File: src/rtl/music_seq_ctrl_pkg.sv
// Shared types and constants for the song RAM sequencer.
package music_pkg;

  typedef enum logic [2:0] {
    ST_IDLE,
    ST_LOAD,
    ST_ACK,
    ST_FETCH,
    ST_WAIT,
    ST_HOLD
  } state_e;

  localparam logic [7:0] ACK_BYTE  = 8'h42;
  localparam logic [4:0] NOTE_REST = 5'd0;
  localparam logic [4:0] NOTE_END  = 5'h1F;

endpackage

File: src/rtl/music_seq_ctrl_if.sv
// Bundle of UART, keypad, song RAM and piano signals around the sequencer.
interface music_seq_ctrl_if #(
  parameter int ADDR_W = 8,
  parameter int NOTE_W = 5
) ();

  logic              rx_data_valid;
  logic [7:0]        rx_data_out;
  logic              tx_busy;
  logic              key_load;
  logic              key_play;
  logic              key_stop;
  logic              ram_we;
  logic [ADDR_W-1:0] ram_waddr;
  logic [NOTE_W-1:0] ram_wdata;
  logic [ADDR_W-1:0] ram_raddr;
  logic [NOTE_W-1:0] ram_rdata;
  logic [NOTE_W-1:0] note_out;
  logic              tx_data_valid;
  logic [7:0]        tx_data_in;
  logic              song_loaded;
  logic              playing;

  // The sequencer itself.
  modport master (
    input  rx_data_valid, rx_data_out, tx_busy, key_load, key_play, key_stop, ram_rdata,
    output ram_we, ram_waddr, ram_wdata, ram_raddr, note_out,
           tx_data_valid, tx_data_in, song_loaded, playing
  );

  // UART, keypad, RAM and piano surrounding it.
  modport slave (
    output rx_data_valid, rx_data_out, tx_busy, key_load, key_play, key_stop, ram_rdata,
    input  ram_we, ram_waddr, ram_wdata, ram_raddr, note_out,
           tx_data_valid, tx_data_in, song_loaded, playing
  );

endinterface

File: src/rtl/music_seq_ctrl_beat_timer.sv
// Loadable down-counter that times one note; expired is high while the count is zero.
module beat_timer #(
  parameter int BEAT_CYC = 1_500_000
) (
  input  logic clk,
  input  logic rst,
  input  logic load,
  input  logic en,
  output logic expired
);

  localparam int W = $clog2(BEAT_CYC);

  logic [W-1:0] cnt_q, cnt_d;

  // NOTE: every variable driven here gets a default first, so no path leaves it unassigned (no latch).
  always_comb begin
    cnt_d = cnt_q;
    if (load) begin
      cnt_d = W'(BEAT_CYC - 1);
    end else if (en && (cnt_q != '0)) begin
      cnt_d = cnt_q - 1'b1;
    end
  end

  // NOTE: state registers use non-blocking assignments so all flops update together at the edge.
  always_ff @(posedge clk) begin
    if (rst) begin
      cnt_q <= '0;
    end else begin
      cnt_q <= cnt_d;
    end
  end

  assign expired = (cnt_q == '0);

endmodule

File: src/rtl/music_seq_ctrl.sv
// Song RAM owner: loads a song from UART, acknowledges it, then plays it one note per beat.
// Optional MUSIC_LOOP_PLAY_EN: restart from index 0 at end of song instead of returning to idle.
module music_seq_ctrl
  import music_pkg::*;
#(
  parameter int SIZE_MUSIC_MAX = 83,
  parameter int ADDR_W         = 8,
  parameter int NOTE_W         = 5,
  parameter int BEAT_CYC       = 1_500_000
) (
  input  logic             clk,
  input  logic             rst,
  music_seq_ctrl_if.master bus
);

  localparam logic [ADDR_W-1:0] LAST_IDX = ADDR_W'(SIZE_MUSIC_MAX - 1);
  localparam logic [NOTE_W-1:0] N_REST   = NOTE_W'(NOTE_REST);
  localparam logic [NOTE_W-1:0] N_END    = NOTE_W'(NOTE_END);

  state_e            state_q, state_d;
  logic [ADDR_W-1:0] wcnt_q, wcnt_d;
  logic [ADDR_W-1:0] pidx_q, pidx_d;
  logic              ram_we_q, ram_we_d;
  logic [ADDR_W-1:0] waddr_q, waddr_d;
  logic [NOTE_W-1:0] wdata_q, wdata_d;
  logic [NOTE_W-1:0] note_q, note_d;
  logic              end_q, end_d;
  logic              tx_valid_q, tx_valid_d;
  logic [7:0]        tx_data_q, tx_data_d;
  logic              loaded_q, loaded_d;
  logic              tmr_load, tmr_en, tmr_expired;

  beat_timer #(.BEAT_CYC(BEAT_CYC)) u_beat_timer (
    .clk     (clk),
    .rst     (rst),
    .load    (tmr_load),
    .en      (tmr_en),
    .expired (tmr_expired)
  );

  always_comb begin
    state_d    = state_q;
    wcnt_d     = wcnt_q;
    pidx_d     = pidx_q;
    ram_we_d   = 1'b0;
    waddr_d    = waddr_q;
    wdata_d    = wdata_q;
    note_d     = note_q;
    end_d      = end_q;
    tx_valid_d = 1'b0;
    tx_data_d  = tx_data_q;
    loaded_d   = loaded_q;
    tmr_load   = 1'b0;
    tmr_en     = 1'b0;

    unique case (state_q)
      ST_IDLE: begin
        if (bus.key_load) begin
          state_d  = ST_LOAD;
          wcnt_d   = '0;
          loaded_d = 1'b0;
        end else if (bus.key_play && loaded_q) begin
          state_d = ST_FETCH;
          pidx_d  = '0;
        end
      end

      ST_LOAD: begin
        if (bus.key_stop) begin
          state_d  = ST_IDLE;
          loaded_d = 1'b0;
        end else if (bus.rx_data_valid) begin
          ram_we_d = 1'b1;
          waddr_d  = wcnt_q;
          wdata_d  = bus.rx_data_out[NOTE_W-1:0];
          // The counter parks on the last index instead of wrapping.
          if (wcnt_q == LAST_IDX) begin
            state_d = ST_ACK;
          end else begin
            wcnt_d = wcnt_q + 1'b1;
          end
        end
      end

      ST_ACK: begin
        if (!bus.tx_busy) begin
          tx_valid_d = 1'b1;
          tx_data_d  = ACK_BYTE;
          loaded_d   = 1'b1;
          state_d    = ST_IDLE;
        end
      end

      default: begin
        if (bus.key_stop) begin
          state_d = ST_IDLE;
          note_d  = N_REST;
        end else if (bus.key_load) begin
          state_d  = ST_LOAD;
          wcnt_d   = '0;
          loaded_d = 1'b0;
          note_d   = N_REST;
        end else begin
          unique case (state_q)
            ST_FETCH: state_d = ST_WAIT;
            ST_WAIT: begin
              // The end marker is played as a rest, never sent to the piano.
              end_d    = (bus.ram_rdata == N_END);
              note_d   = (bus.ram_rdata == N_END) ? N_REST : bus.ram_rdata;
              tmr_load = 1'b1;
              state_d  = ST_HOLD;
            end
            default: begin
              tmr_en = 1'b1;
              if (tmr_expired) begin
                if ((pidx_q == LAST_IDX) || end_q) begin
`ifdef MUSIC_LOOP_PLAY_EN
                  pidx_d  = '0;
                  state_d = ST_FETCH;
`else
                  note_d  = N_REST;
                  state_d = ST_IDLE;
`endif
                end else begin
                  pidx_d  = pidx_q + 1'b1;
                  state_d = ST_FETCH;
                end
              end
            end
          endcase
        end
      end
    endcase
  end

  always_ff @(posedge clk) begin
    if (rst) begin
      state_q    <= ST_IDLE;
      wcnt_q     <= '0;
      pidx_q     <= '0;
      ram_we_q   <= 1'b0;
      waddr_q    <= '0;
      wdata_q    <= '0;
      note_q     <= '0;
      end_q      <= 1'b0;
      tx_valid_q <= 1'b0;
      tx_data_q  <= '0;
      loaded_q   <= 1'b0;
    end else begin
      state_q    <= state_d;
      wcnt_q     <= wcnt_d;
      pidx_q     <= pidx_d;
      ram_we_q   <= ram_we_d;
      waddr_q    <= waddr_d;
      wdata_q    <= wdata_d;
      note_q     <= note_d;
      end_q      <= end_d;
      tx_valid_q <= tx_valid_d;
      tx_data_q  <= tx_data_d;
      loaded_q   <= loaded_d;
    end
  end

  // The play index register doubles as the read address, stable through FETCH.
  assign bus.ram_raddr     = pidx_q;
  assign bus.ram_we        = ram_we_q;
  assign bus.ram_waddr     = waddr_q;
  assign bus.ram_wdata     = wdata_q;
  assign bus.note_out      = note_q;
  assign bus.tx_data_valid = tx_valid_q;
  assign bus.tx_data_in    = tx_data_q;
  assign bus.song_loaded   = loaded_q;
  assign bus.playing       = (state_q == ST_FETCH) || (state_q == ST_WAIT) || (state_q == ST_HOLD);

endmodule
File: src/flat_wrapper.sv
// flat-port wrapper written by rule: the top's interface ports become plain ports
module music_seq_ctrl_flat import music_pkg::*;
#(
  parameter int SIZE_MUSIC_MAX = 83,
  parameter int ADDR_W         = 8,
  parameter int NOTE_W         = 5,
  parameter int BEAT_CYC       = 1_500_000
)
  (clk, rst, bus_rx_data_valid, bus_rx_data_out, bus_tx_busy, bus_key_load, bus_key_play, bus_key_stop, bus_ram_rdata, bus_ram_we, bus_ram_waddr, bus_ram_wdata, bus_ram_raddr, bus_note_out, bus_tx_data_valid, bus_tx_data_in, bus_song_loaded, bus_playing);
  music_seq_ctrl_if #(.ADDR_W(ADDR_W), .NOTE_W(NOTE_W)) bus_i ();
  input  logic clk;
  input  logic rst;
  input wire logic [$bits(bus_i.rx_data_valid)-1:0] bus_rx_data_valid;
  input wire logic [$bits(bus_i.rx_data_out)-1:0] bus_rx_data_out;
  input wire logic [$bits(bus_i.tx_busy)-1:0] bus_tx_busy;
  input wire logic [$bits(bus_i.key_load)-1:0] bus_key_load;
  input wire logic [$bits(bus_i.key_play)-1:0] bus_key_play;
  input wire logic [$bits(bus_i.key_stop)-1:0] bus_key_stop;
  input wire logic [$bits(bus_i.ram_rdata)-1:0] bus_ram_rdata;
  output wire logic [$bits(bus_i.ram_we)-1:0] bus_ram_we;
  output wire logic [$bits(bus_i.ram_waddr)-1:0] bus_ram_waddr;
  output wire logic [$bits(bus_i.ram_wdata)-1:0] bus_ram_wdata;
  output wire logic [$bits(bus_i.ram_raddr)-1:0] bus_ram_raddr;
  output wire logic [$bits(bus_i.note_out)-1:0] bus_note_out;
  output wire logic [$bits(bus_i.tx_data_valid)-1:0] bus_tx_data_valid;
  output wire logic [$bits(bus_i.tx_data_in)-1:0] bus_tx_data_in;
  output wire logic [$bits(bus_i.song_loaded)-1:0] bus_song_loaded;
  output wire logic [$bits(bus_i.playing)-1:0] bus_playing;
  assign bus_i.rx_data_valid = bus_rx_data_valid;
  assign bus_i.rx_data_out = bus_rx_data_out;
  assign bus_i.tx_busy = bus_tx_busy;
  assign bus_i.key_load = bus_key_load;
  assign bus_i.key_play = bus_key_play;
  assign bus_i.key_stop = bus_key_stop;
  assign bus_i.ram_rdata = bus_ram_rdata;
  assign bus_ram_we = bus_i.ram_we;
  assign bus_ram_waddr = bus_i.ram_waddr;
  assign bus_ram_wdata = bus_i.ram_wdata;
  assign bus_ram_raddr = bus_i.ram_raddr;
  assign bus_note_out = bus_i.note_out;
  assign bus_tx_data_valid = bus_i.tx_data_valid;
  assign bus_tx_data_in = bus_i.tx_data_in;
  assign bus_song_loaded = bus_i.song_loaded;
  assign bus_playing = bus_i.playing;
  music_seq_ctrl #(.SIZE_MUSIC_MAX(SIZE_MUSIC_MAX), .ADDR_W(ADDR_W), .NOTE_W(NOTE_W), .BEAT_CYC(BEAT_CYC)) u_core (.clk(clk), .rst(rst), .bus(bus_i));
endmodule
File: config.mk
export PLATFORM = ihp-sg13g2
export DESIGN_NAME = music_seq_ctrl_flat
export DESIGN_NICKNAME = d
export VERILOG_FILES = /design/src/rtl/music_seq_ctrl_pkg.sv /design/src/rtl/music_seq_ctrl_if.sv /design/src/rtl/music_seq_ctrl_beat_timer.sv /design/src/rtl/music_seq_ctrl.sv /design/src/flat_wrapper.sv
export SDC_FILE = /design/constraint.sdc
export NUM_CORES = 1
export LEC_CHECK = 0
export BUFFER_PORTS_ARGS = -buffer_cell sg13g2_buf_1
export CAP_MARGIN = 25
export CORE_MARGIN = 20
export CORE_UTILIZATION = 58
export DETAILED_ROUTE_END_ITERATION = 8
export GPL_TIMING_DRIVEN = 1
export PLACE_DENSITY = 0.89
export REMOVE_ABC_BUFFERS = 1
export SKIP_LAST_GASP = 1
export SLEW_MARGIN = 20
export SYNTH_ARGS = -nofsm -noshare
export SYNTH_HDL_FRONTEND = slang
export SYNTH_SLANG_ARGS = --single-unit
File: constraint.sdc
create_clock -name clk -period 2 [get_ports clk]
set_input_delay 0.1 -clock clk [delete_from_list [all_inputs] [get_ports clk]]
set_output_delay 0.1 -clock clk [all_outputs]
set_load 0.01 [all_outputs]
==> results.toml, run 1 <==
[floorplanning]
rows = 27
fp.dieH_microns = 147.5
start_util_pct = 61.35
design.die.area_sq_um = 21760
dieWidth_microns = 147.5
ioPinCount = 58
core_sq_um = 10920
nWellTaps = 0

[run]
maxCapViolations = 0

[yosys]
syn-cell-area_sq_um = 6702
syn_avg_cell_area_sq_um = 14.93
seq_area_frac_synth_pct = 46.05
synth_ff_type = "dfrbpq_1"
netlist.area_leader.share_pct = 46.05
synth-seq-cells = 63
postSynthCellCount = 449
synth_area_leaders = "dfrbpq_1 46%, nand2_1 6.3%, a21oi_1 6.0%"
yosysUniqueCellTypes = 34
yosys_warnings = 1
synth_area_leader_cell = "dfrbpq_1"

[clock_tree]
cts_resized = 0
clock_path_buffers = 2
cts_tree = "done"
postCtsSetupRepairBufs = 0
cts_max_level = 4
hold_buffers = 11
worstSkewPairLatency_ps = 330
cts_root_buf = "buf_4"
clkSlewWorstSetupHoldPaths_ps = 30
clkSinkCount = 63
cts_buffers = 17

[critical_path]
crit_required_ps = 2200
end_kind = "register"
critPathSlowestCell = "or4_2"
critPathKind = "register to register"
cp_slowest_stage_delay_ps = 280
critPathMaxFanout = 8
worst_setup_path_start_kind = "register"
path_cells = "or4_2 -> nor4_1 -> buf_1 -> nand3_1 -> or3_1 -> a21oi_1"
cp.arrival_ps = 1830

[finish]
final_common_cell = "buf_1"
diodes = 0
drive_gt1_share_pct = 3.959
instances_no_fill = 581
final_area_sq_um = 7972
area_growth_pct = 18.95
final_util_pct = 72.98
nets = 602
n_fill_cell = 468
final_cell_mix = "76 x buf_1, 63 x dfrbpq_1, 63 x tiehi"

[drt]
wl_metal3_microns = 5234
drc = 0
wl_per_cell_microns = 22.36
metal2_length_microns = 7078
wl_microns = 12990
num_vias = 3524
firstDrtPassIters = 4
wl_metal4_microns = 676
ant_nets = 0
vias_per_cell = 6.065
drtIter0Drc = 308

[timing]
grt_setup_unrepaired = "no"
hold_violations = 0
final-setup-viol-count = 0
worst-slew-pin-transition_ps = 499.6
slew_violations = 0
fin_tns_setup_ps = 0
min_period_ps = 1632
fin_worst_skew_ps = 9.607
post-route-period-util_pct = 81.62
drv_fanout = 1
slew_headroom_pct = 80.07
max_freq_ghz = 0.6126
finalHoldWorstSlack_ps = 43.16

[placement]
io_buffers = 48
place_congestion = 0.5082
dpl.hpwl_microns = 9721
placed_cell_area_sq_um = 7395
dp_cells = 552

[grt]
grtUsageTotal_pct = 8.358
grt_pass1_vias = 3307
antenna_found_initial = 0
overflow = 0
grt_pass1_wl_microns = 20870
grt_start_max_net_pins = 17

[status]
violations = "max-fanout violations"
outcome = "complete, but fails checks"

[power]
powerDensity_nw_per_um2 = 397.0
p_leak_nw = 232.4
vdd_drop_max_v = 0.007920

[hold_path]
hold_class = "input port to register"
-- synth_stat cells, types with 3 or more instances --
cell / n
xor2_1: 5
a21o_1: 5
buf_1: 29
nor2b_1: 9
and4_1: 6
or4_1: 3
nand2_1: 58
nand4_1: 13
mux2_1: 8
a221oi_1: 6
o21ai_1: 40
a22oi_1: 3
and3_1: 8
nor4_1: 13
nor3_1: 18
or3_1: 9
nor2_1: 32
buf_2: 9
nand2b_1: 9
dfrbpq_1: 63
nand3_1: 16
nand3b_1: 4
a21oi_1: 44
inv_1: 23
-- layer usage --
metal,global-route usage (%),part of all wire [%],vias to the layer above
Metal2,22.76,54,1594
Metal5,0,0,-
Metal3,11.90,40,120
Metal1,-,-,1810
Metal4,0.1279,5.2,0
-- path summary, 6_finish.rpt --
path / startpoint / to / slack, ps / depth (start not counted)
hold / removal: rst / u_core.wcnt_q[1] / 40 / 3
setup / recovery: u_core.u_beat_timer.cnt_q[0] / u_core.u_beat_timer.cnt_q[12] / 370 / 6
hold reg to reg: u_core.bus.ram_wdata[0] / u_core.bus.ram_wdata[0] / 290 / 2
setup reg to reg: u_core.u_beat_timer.cnt_q[0] / u_core.u_beat_timer.cnt_q[12] / 370 / 6
-- power by group --
part,internal [mW],switching [mW]
Combinational,0.152,0.280
Clock,0.603,0.344
Sequential,1.76,0.0245
Total,2.52,0.648
-- critical path, delay by kind of cell, from the launching register on --
family | cells | cell delay [ps]
flip-flops | 1 | 230
AND/OR/NAND/NOR | 4 | 980
AO/OA/AOI/OAI | 1 | 70
buffers and inverters | 1 | 220
-- area by class of cell --
type                    count  area, sq um  share of cell area [%]
clock buffers              17        391.9                   4.916
repair buffers             88        740.3                   9.285
clock inverters             1        5.443                 0.06827
flip-flops and latches     63         3086                   38.71
inverters                  23        125.2                   1.570
multi-input cells         320         3123                   39.17
tie cells                  69        500.8                   6.281
-- registers in the layout, summed over array words and instances, names as in the netlist --
register	count
u_core.bus.ram_raddr	8
u_core.bus.tx_data_in	1
u_core.u_beat_timer.cnt_q	21
u_core.bus.song_loaded	1
u_core.bus.ram_wdata	5
u_core.bus.ram_we	1
u_core.bus.tx_data_valid	1
u_core.end_q	1
u_core.bus.note_out	5
u_core.wcnt_q	8
u_core.bus.ram_waddr	8
u_core.state_q	3
-- metrics by stage --
stage                     setup WS [ps]  power [mW]
after floorplan                   124.6       2.068
after global placement            471.1       2.185
after detailed placement          398.8       2.208
after CTS                         378.3       3.172
after global routing              225.2       3.284
final                             367.6       3.165
-- cells by family after synthesis --
kind of cell              Yosys count  synth area share, %
and+or+nand+nor                   207                28.80
AOI/OAI and AO/OA                  98                14.10
buffers and inverters              64                7.147
DFF                                63                46.05
muxes                               8                2.166
xor gates and xnor gates            7                1.516
other                               2               0.2166
No activity file was read; power rests on OpenSTA's default activity.
==> inputs of run 2 (changes only) <==
--- a/config.mk
+++ b/config.mk
@@ -8,10 +8,10 @@
 export BUFFER_PORTS_ARGS = -buffer_cell sg13g2_buf_1
 export CAP_MARGIN = 25
 export CORE_MARGIN = 20
-export CORE_UTILIZATION = 58
+export CORE_UTILIZATION = 52
 export DETAILED_ROUTE_END_ITERATION = 8
 export GPL_TIMING_DRIVEN = 1
-export PLACE_DENSITY = 0.89
+export PLACE_DENSITY = 0.85
 export REMOVE_ABC_BUFFERS = 1
 export SKIP_LAST_GASP = 1
 export SLEW_MARGIN = 20
==> constraint.sdc (replaced) <==
create_clock -name clk -period 1.4 [get_ports clk]
set_input_delay 0.07 -clock clk [delete_from_list [all_inputs] [get_ports clk]]
set_output_delay 0.07 -clock clk [all_outputs]
set_load 0.01 [all_outputs]
==> run 2 against run 1 <==
Effect of this change: the flow still finishes with violations (max-fanout violations); global-route usage decreased by 0.39 points; sequential cell count is the same; final area increased by 3.9%; sequential share of layout area shrank 1.4 points; final cell count up 5.3%; critical endpoint is now u_core.bus.ram_raddr[5].
==> results.toml, run 2 (synthesis results as in run 1) <==
[finish]
final_cell_mix = "96 x buf_1, 63 x dfrbpq_1, 63 x tiehi"
regMostFlops = "u_core.u_beat_timer.cnt_q"
area_growth_pct = 23.55
final_util_pct = 66.69
largest_reg_flops = 21
diodes = 0
n_fill_cell = 616
final_common_cell = "buf_1"
final_area_sq_um = 8281
nets = 633
drive_gt1_share_pct = 6.373

[floorplanning]
design.die.area_sq_um = 23570
core_sq_um = 12420
dieWidth_microns = 153.5
start_util_pct = 53.97
fp.dieH_microns = 153.5
nWellTaps = 0
rows = 29
ioPinCount = 58

[hold_path]
min_from = "bus_rx_data_valid"
hold_end = "u_core.state_q[2]"
hold_class = "input port to register"
hold_depth = 3

[grt]
grt_pass1_wl_microns = 21660
antenna_found_initial = 0
grt_start_max_net_pins = 17
grtUsageTotal_pct = 7.967
overflow = 0
use_metal3_pct = 10.61
grt_pass1_vias = 3419
metal2_usage_pct = 22.49
grt_util_metal4_pct = 0.3107
gr-max-usage-layer = "Metal2"

[placement]
placed_cell_area_sq_um = 7579
pre_cts_ws_ps = -58.44
dpl.hpwl_microns = 10210
place_congestion = 0.5116
io_buffers = 48

[run]
maxCapViolations = 0

[timing]
min_period_ps = 1396
slew_headroom_pct = 86.37
drv_fanout = 1
fin_worst_skew_ps = 3.454
final-setup-viol-count = 0
max_freq_ghz = 0.7165
post-route-period-util_pct = 99.69
grt_setup_unrepaired = "yes"
slew_violations = 0
worst-slew-pin-transition_ps = 341.7
hold_violations = 0
layout_setup_ws_ps = 4.339

[clock_tree]
clkSinkCount = 63
clock_path_buffers = 2
cts_root_buf = "buf_4"
cts_max_level = 4
cts_tree = "done"
cts_buffers = 17
worstSkewPairLatency_ps = 330
clkSlewWorstSetupHoldPaths_ps = 30

[power]
powerDensity_nw_per_um2 = 552.8
p_leak_nw = 300.0
finalPower_mw = 4.578
vdd_drop_max_v = 0.01054

[drt]
wl_microns = 13650
firstDrtPassIters = 5
wl_per_cell_microns = 22.31
ant_nets = 0
drtIter0Drc = 265
num_vias = 3665
drc = 0
vias_per_cell = 5.989

[critical_path]
ff2ff_path_depth = 6
critPathKind = "register to register"
timing.rr.start = "u_core.u_beat_timer.cnt_q[1]"
worst_setup_path_start_kind = "register"
crit_top_cell = "or4_1"
rrSetupSlack_ps = 4
path_cells = "or4_2 -> buf_2 -> or4_1 -> or4_1 -> a21oi_1 -> o21ai_1"
crit_required_ps = 1610
cp_slowest_stage_delay_ps = 270
critPathSlowestCell = "or4_1"
critPathMaxFanout = 6
cp.arrival_ps = 1610
r2r-end = "u_core.bus.ram_raddr[5]"
end_kind = "register"

[status]
outcome = "complete, but fails checks"
violations = "max-fanout violations"
[run 2: through the flow]
stage                     std cells  hold slack (ps)  TNS [ps]
after floorplan                 475            122.7     -8236
after global placement          575            234.0    -7.123
after detailed placement        575            236.0    -132.5
after CTS                       605            63.26         0
after global routing            612            79.24    -292.9
final                           612            80.40         0
[run 2: worst max-delay path by stage]
stage          cells after the start  slack (ps)                         start                             to
2_1_floorplan                      5        -480  u_core.u_beat_timer.cnt_q[0]              u_core.state_q[0]
6_report                           6           4  u_core.u_beat_timer.cnt_q[1]        u_core.bus.ram_raddr[5]
3_5_place_dp                       6         -60  u_core.u_beat_timer.cnt_q[0]  u_core.u_beat_timer.cnt_q[12]
4_1_cts                            7          20  u_core.u_beat_timer.cnt_q[1]        u_core.bus.ram_raddr[1]
3_3_place_gp                       6          -7  u_core.u_beat_timer.cnt_q[0]  u_core.u_beat_timer.cnt_q[12]
5_1_grt                            6         -40  u_core.u_beat_timer.cnt_q[1]        u_core.bus.ram_raddr[5]
[run 2: metal layers]
layer / vias to the layer above / routed length [microns]
Metal3: 185 / 5309
Metal2: 1611 / 7424
Metal5: - / 0
Metal4: 0 / 918
Metal1: 1869 / -
[run 2: critical path: cells and delay by family (launching register included)]
family / cells / cell delay (ps)
buffers and inverters: 1 / 90
AO/OA/AOI/OAI: 2 / 210
AND/OR/NAND/NOR: 3 / 780
flip-flops: 1 / 180
[run 2: repair_timing]
item,4_1_cts,5_1_grt
setup buffers,0,7
endpoints found under the setup margin,15,32
pin swaps,2,13
resized for setup,4,5
hold buffers,12,0
endpoints found under the hold margin,14,0
[run 2: where the power goes]
group / switching [mW] / total (mW) / internal, mW
registers: 0.0370 / 2.55 / 2.52
clock network: 0.507 / 1.37 / 0.862
logic: 0.408 / 0.655 / 0.247
[run 2: cell type report]
type / instances / area (sq um) / share of cell area [%]
Clock inverter: 1 / 5.443 / 0.06573
Tie cell: 69 / 500.8 / 6.047
Timing Repair Buffer: 119 / 997.9 / 12.05
Clock buffer: 17 / 391.9 / 4.733
Inverter: 23 / 125.2 / 1.512
Multi-Input combinational cell: 320 / 3173 / 38.32
Sequential cell: 63 / 3086 / 37.27
==> inputs of run 3 (changes only) <==
--- a/config.mk
+++ b/config.mk
@@ -9,6 +9,7 @@
 export CAP_MARGIN = 25
 export CORE_MARGIN = 20
 export CORE_UTILIZATION = 52
+export CTS_CLUSTER_SIZE = 4
 export DETAILED_ROUTE_END_ITERATION = 8
 export GPL_TIMING_DRIVEN = 1
 export PLACE_DENSITY = 0.85
==> constraint.sdc (replaced) <==
create_clock -name clk -period 1.4 [get_ports clk]
set_input_delay 0.21 -clock clk [delete_from_list [all_inputs] [get_ports clk]]
set_output_delay 0.21 -clock clk [all_outputs]
set_load 0.01 [all_outputs]
==> run 3 against run 2 <==
Effect of this change: critical endpoint is now u_core.u_beat_timer.cnt_q[4]; clock power hardly changed; worst hold slack worse by 35 ps; clock skew is 0.98 ps higher; sequential cell count stayed put; power is 0.67% lower; highest routed layer is now Metal5; fmax is 4.0% higher; core utilization is 1.2 points lower; largest power group unchanged; global-route usage is 0.21 points lower; the run still ends with max-fanout violations unresolved; setup slack better by 53 ps; sequential share of layout area is 0.67 points higher; first-iteration DRC count is 4.2% lower.
==> results.toml, run 3 (synthesis results as in run 1) <==
[drt]
drc = 0
drtIter0Drc = 254
ant_nets = 0
wl_per_cell_microns = 21.68
num_vias = 3609
wl_microns = 13140
vias_per_cell = 5.955
firstDrtPassIters = 5

[floorplanning]
start_util_pct = 53.97
dieWidth_microns = 153.5
core_sq_um = 12420
ioPinCount = 58
nWellTaps = 0
fp.dieH_microns = 153.5
design.die.area_sq_um = 23570
rows = 29

[timing]
final-setup-viol-count = 0
drv_fanout = 1
post-route-period-util_pct = 95.89
max_freq_ghz = 0.7449
min_period_ps = 1343
worst-slew-pin-transition_ps = 299.4
slew_violations = 0
layout_setup_ws_ps = 57.47
fin_worst_skew_ps = 4.436
hold_violations = 0
slew_headroom_pct = 88.06
grt_setup_unrepaired = "yes"
fin_tns_setup_ps = 0

[critical_path]
end_kind = "register"
cp.arrival_ps = 1540
critPathKind = "register to register"
worst_setup_path_start_kind = "register"
rrSetupSlack_ps = 60
critPathMaxFanout = 8
crit_required_ps = 1600

[run]
maxCapViolations = 0

[placement]
place_congestion = 0.5114
placed_cell_area_sq_um = 7637
dpl.hpwl_microns = 10160
io_buffers = 48
pre_cts_ws_ps = -73.10

[clock_tree]
cts_buffers = 17
cts_tree = "done"
clock_path_buffers = 2
clkSlewWorstSetupHoldPaths_ps = 30
clkSinkCount = 63
worstSkewPairLatency_ps = 330
cts_root_buf = "buf_4"
cts_max_level = 4

[finish]
area_growth_pct = 21.36
drive_gt1_share_pct = 6.106
final_cell_mix = "103 x buf_1, 63 x dfrbpq_1, 63 x tiehi"
diodes = 0
nets = 627
final_common_cell = "buf_1"
final_area_sq_um = 8134
largest_reg_flops = 21
regMostFlops = "u_core.u_beat_timer.cnt_q"

[status]
outcome = "complete, but fails checks"
violations = "max-fanout violations"

[power]
vdd_drop_max_v = 0.01662
p_leak_nw = 305.4
powerDensity_nw_per_um2 = 559.1

[grt]
grt_pass1_wl_microns = 21330
grt_pass1_vias = 3445
antenna_found_initial = 0
grt_start_max_net_pins = 17
overflow = 0
grtUsageTotal_pct = 7.756

[hold_path]
hold_class = "input port to register"
==> run 3: cell types whose count changed in the layout (fill, tap and decap cells not counted), sizes merged <==
cell / delta
buf: +6
dlygate4sd3: -12
==> run 3: critical path: stages, from the launching register on <==
cell and delay [ps]:
dfrbpq_1 220, nor4_2 200, buf_1 120, and3_1 150, a21oi_1 120, buf_2 150, buf_1 90, and4_1 90
nor3_1 70
==> run 3: layout make-up <==
cell class	count	area [sq um]
Fill cell	638	4284
Tie cell	69	500.8
Timing Repair Buffer	113	854.6
Inverter	23	125.2
Sequential cell	63	3086
Multi-Input combinational cell	320	3170
Clock buffer	17	391.9
Clock inverter	1	5.443
==> run 3: final timing paths <==
| kind | from | to | depth (start not counted) |
|---|---|---|---|
| setup / recovery | u_core.u_beat_timer.cnt_q[15] | u_core.u_beat_timer.cnt_q[4] | 8 |
| hold reg to reg | u_core.bus.ram_wdata[4] | u_core.bus.ram_wdata[4] | 2 |
| setup reg to reg | u_core.u_beat_timer.cnt_q[15] | u_core.u_beat_timer.cnt_q[4] | 8 |
| hold / removal | bus_tx_busy | u_core.bus.tx_data_valid | 2 |
==> run 3: per-layer routing <==
metal   wire length, microns  track usage (%)  up-vias
Metal1                     -                -     1858
Metal2                  7168            21.34     1602
Metal3                  5284            10.87      147
Metal4                   682           0.1359        2
Metal5                     3                0        -
==> run 3: what timing repair did <==
| item | CTS | global route |
|---|---|---|
| setup endpoints to repair | 15 | 35 |
| pin swaps | 0 | 7 |
| gates resized for setup | 2 | 4 |
| hold buffers | 0 | 0 |
| setup buffers | 0 | 5 |
==> run 3: power by group <==
| group | switching [mW] | internal (mW) | total [mW] |
|---|---|---|---|
| Combinational | 0.406 | 0.229 | 0.634 |
| Clock | 0.496 | 0.861 | 1.36 |
| Sequential | 0.0400 | 2.52 | 2.56 |
| Total | 0.941 | 3.61 | 4.55 |
==> run 3: per-stage QoR <==
| step | total power, mW | utilization, % | std cells | hold slack (ps) |
|---|---|---|---|---|
| finish | 4.548 | 65.50 | 606 | 45.00 |
| global route | 4.710 | 65.50 | 606 | 27.15 |
| CTS | 4.548 | 64.80 | 601 | 25.41 |
| detailed placement | 3.178 | 61.50 | 583 | 288.5 |
| global placement | 3.157 | 61.50 | 583 | 283.0 |
| floorplan | 2.954 | - | 475 | 262.7 |
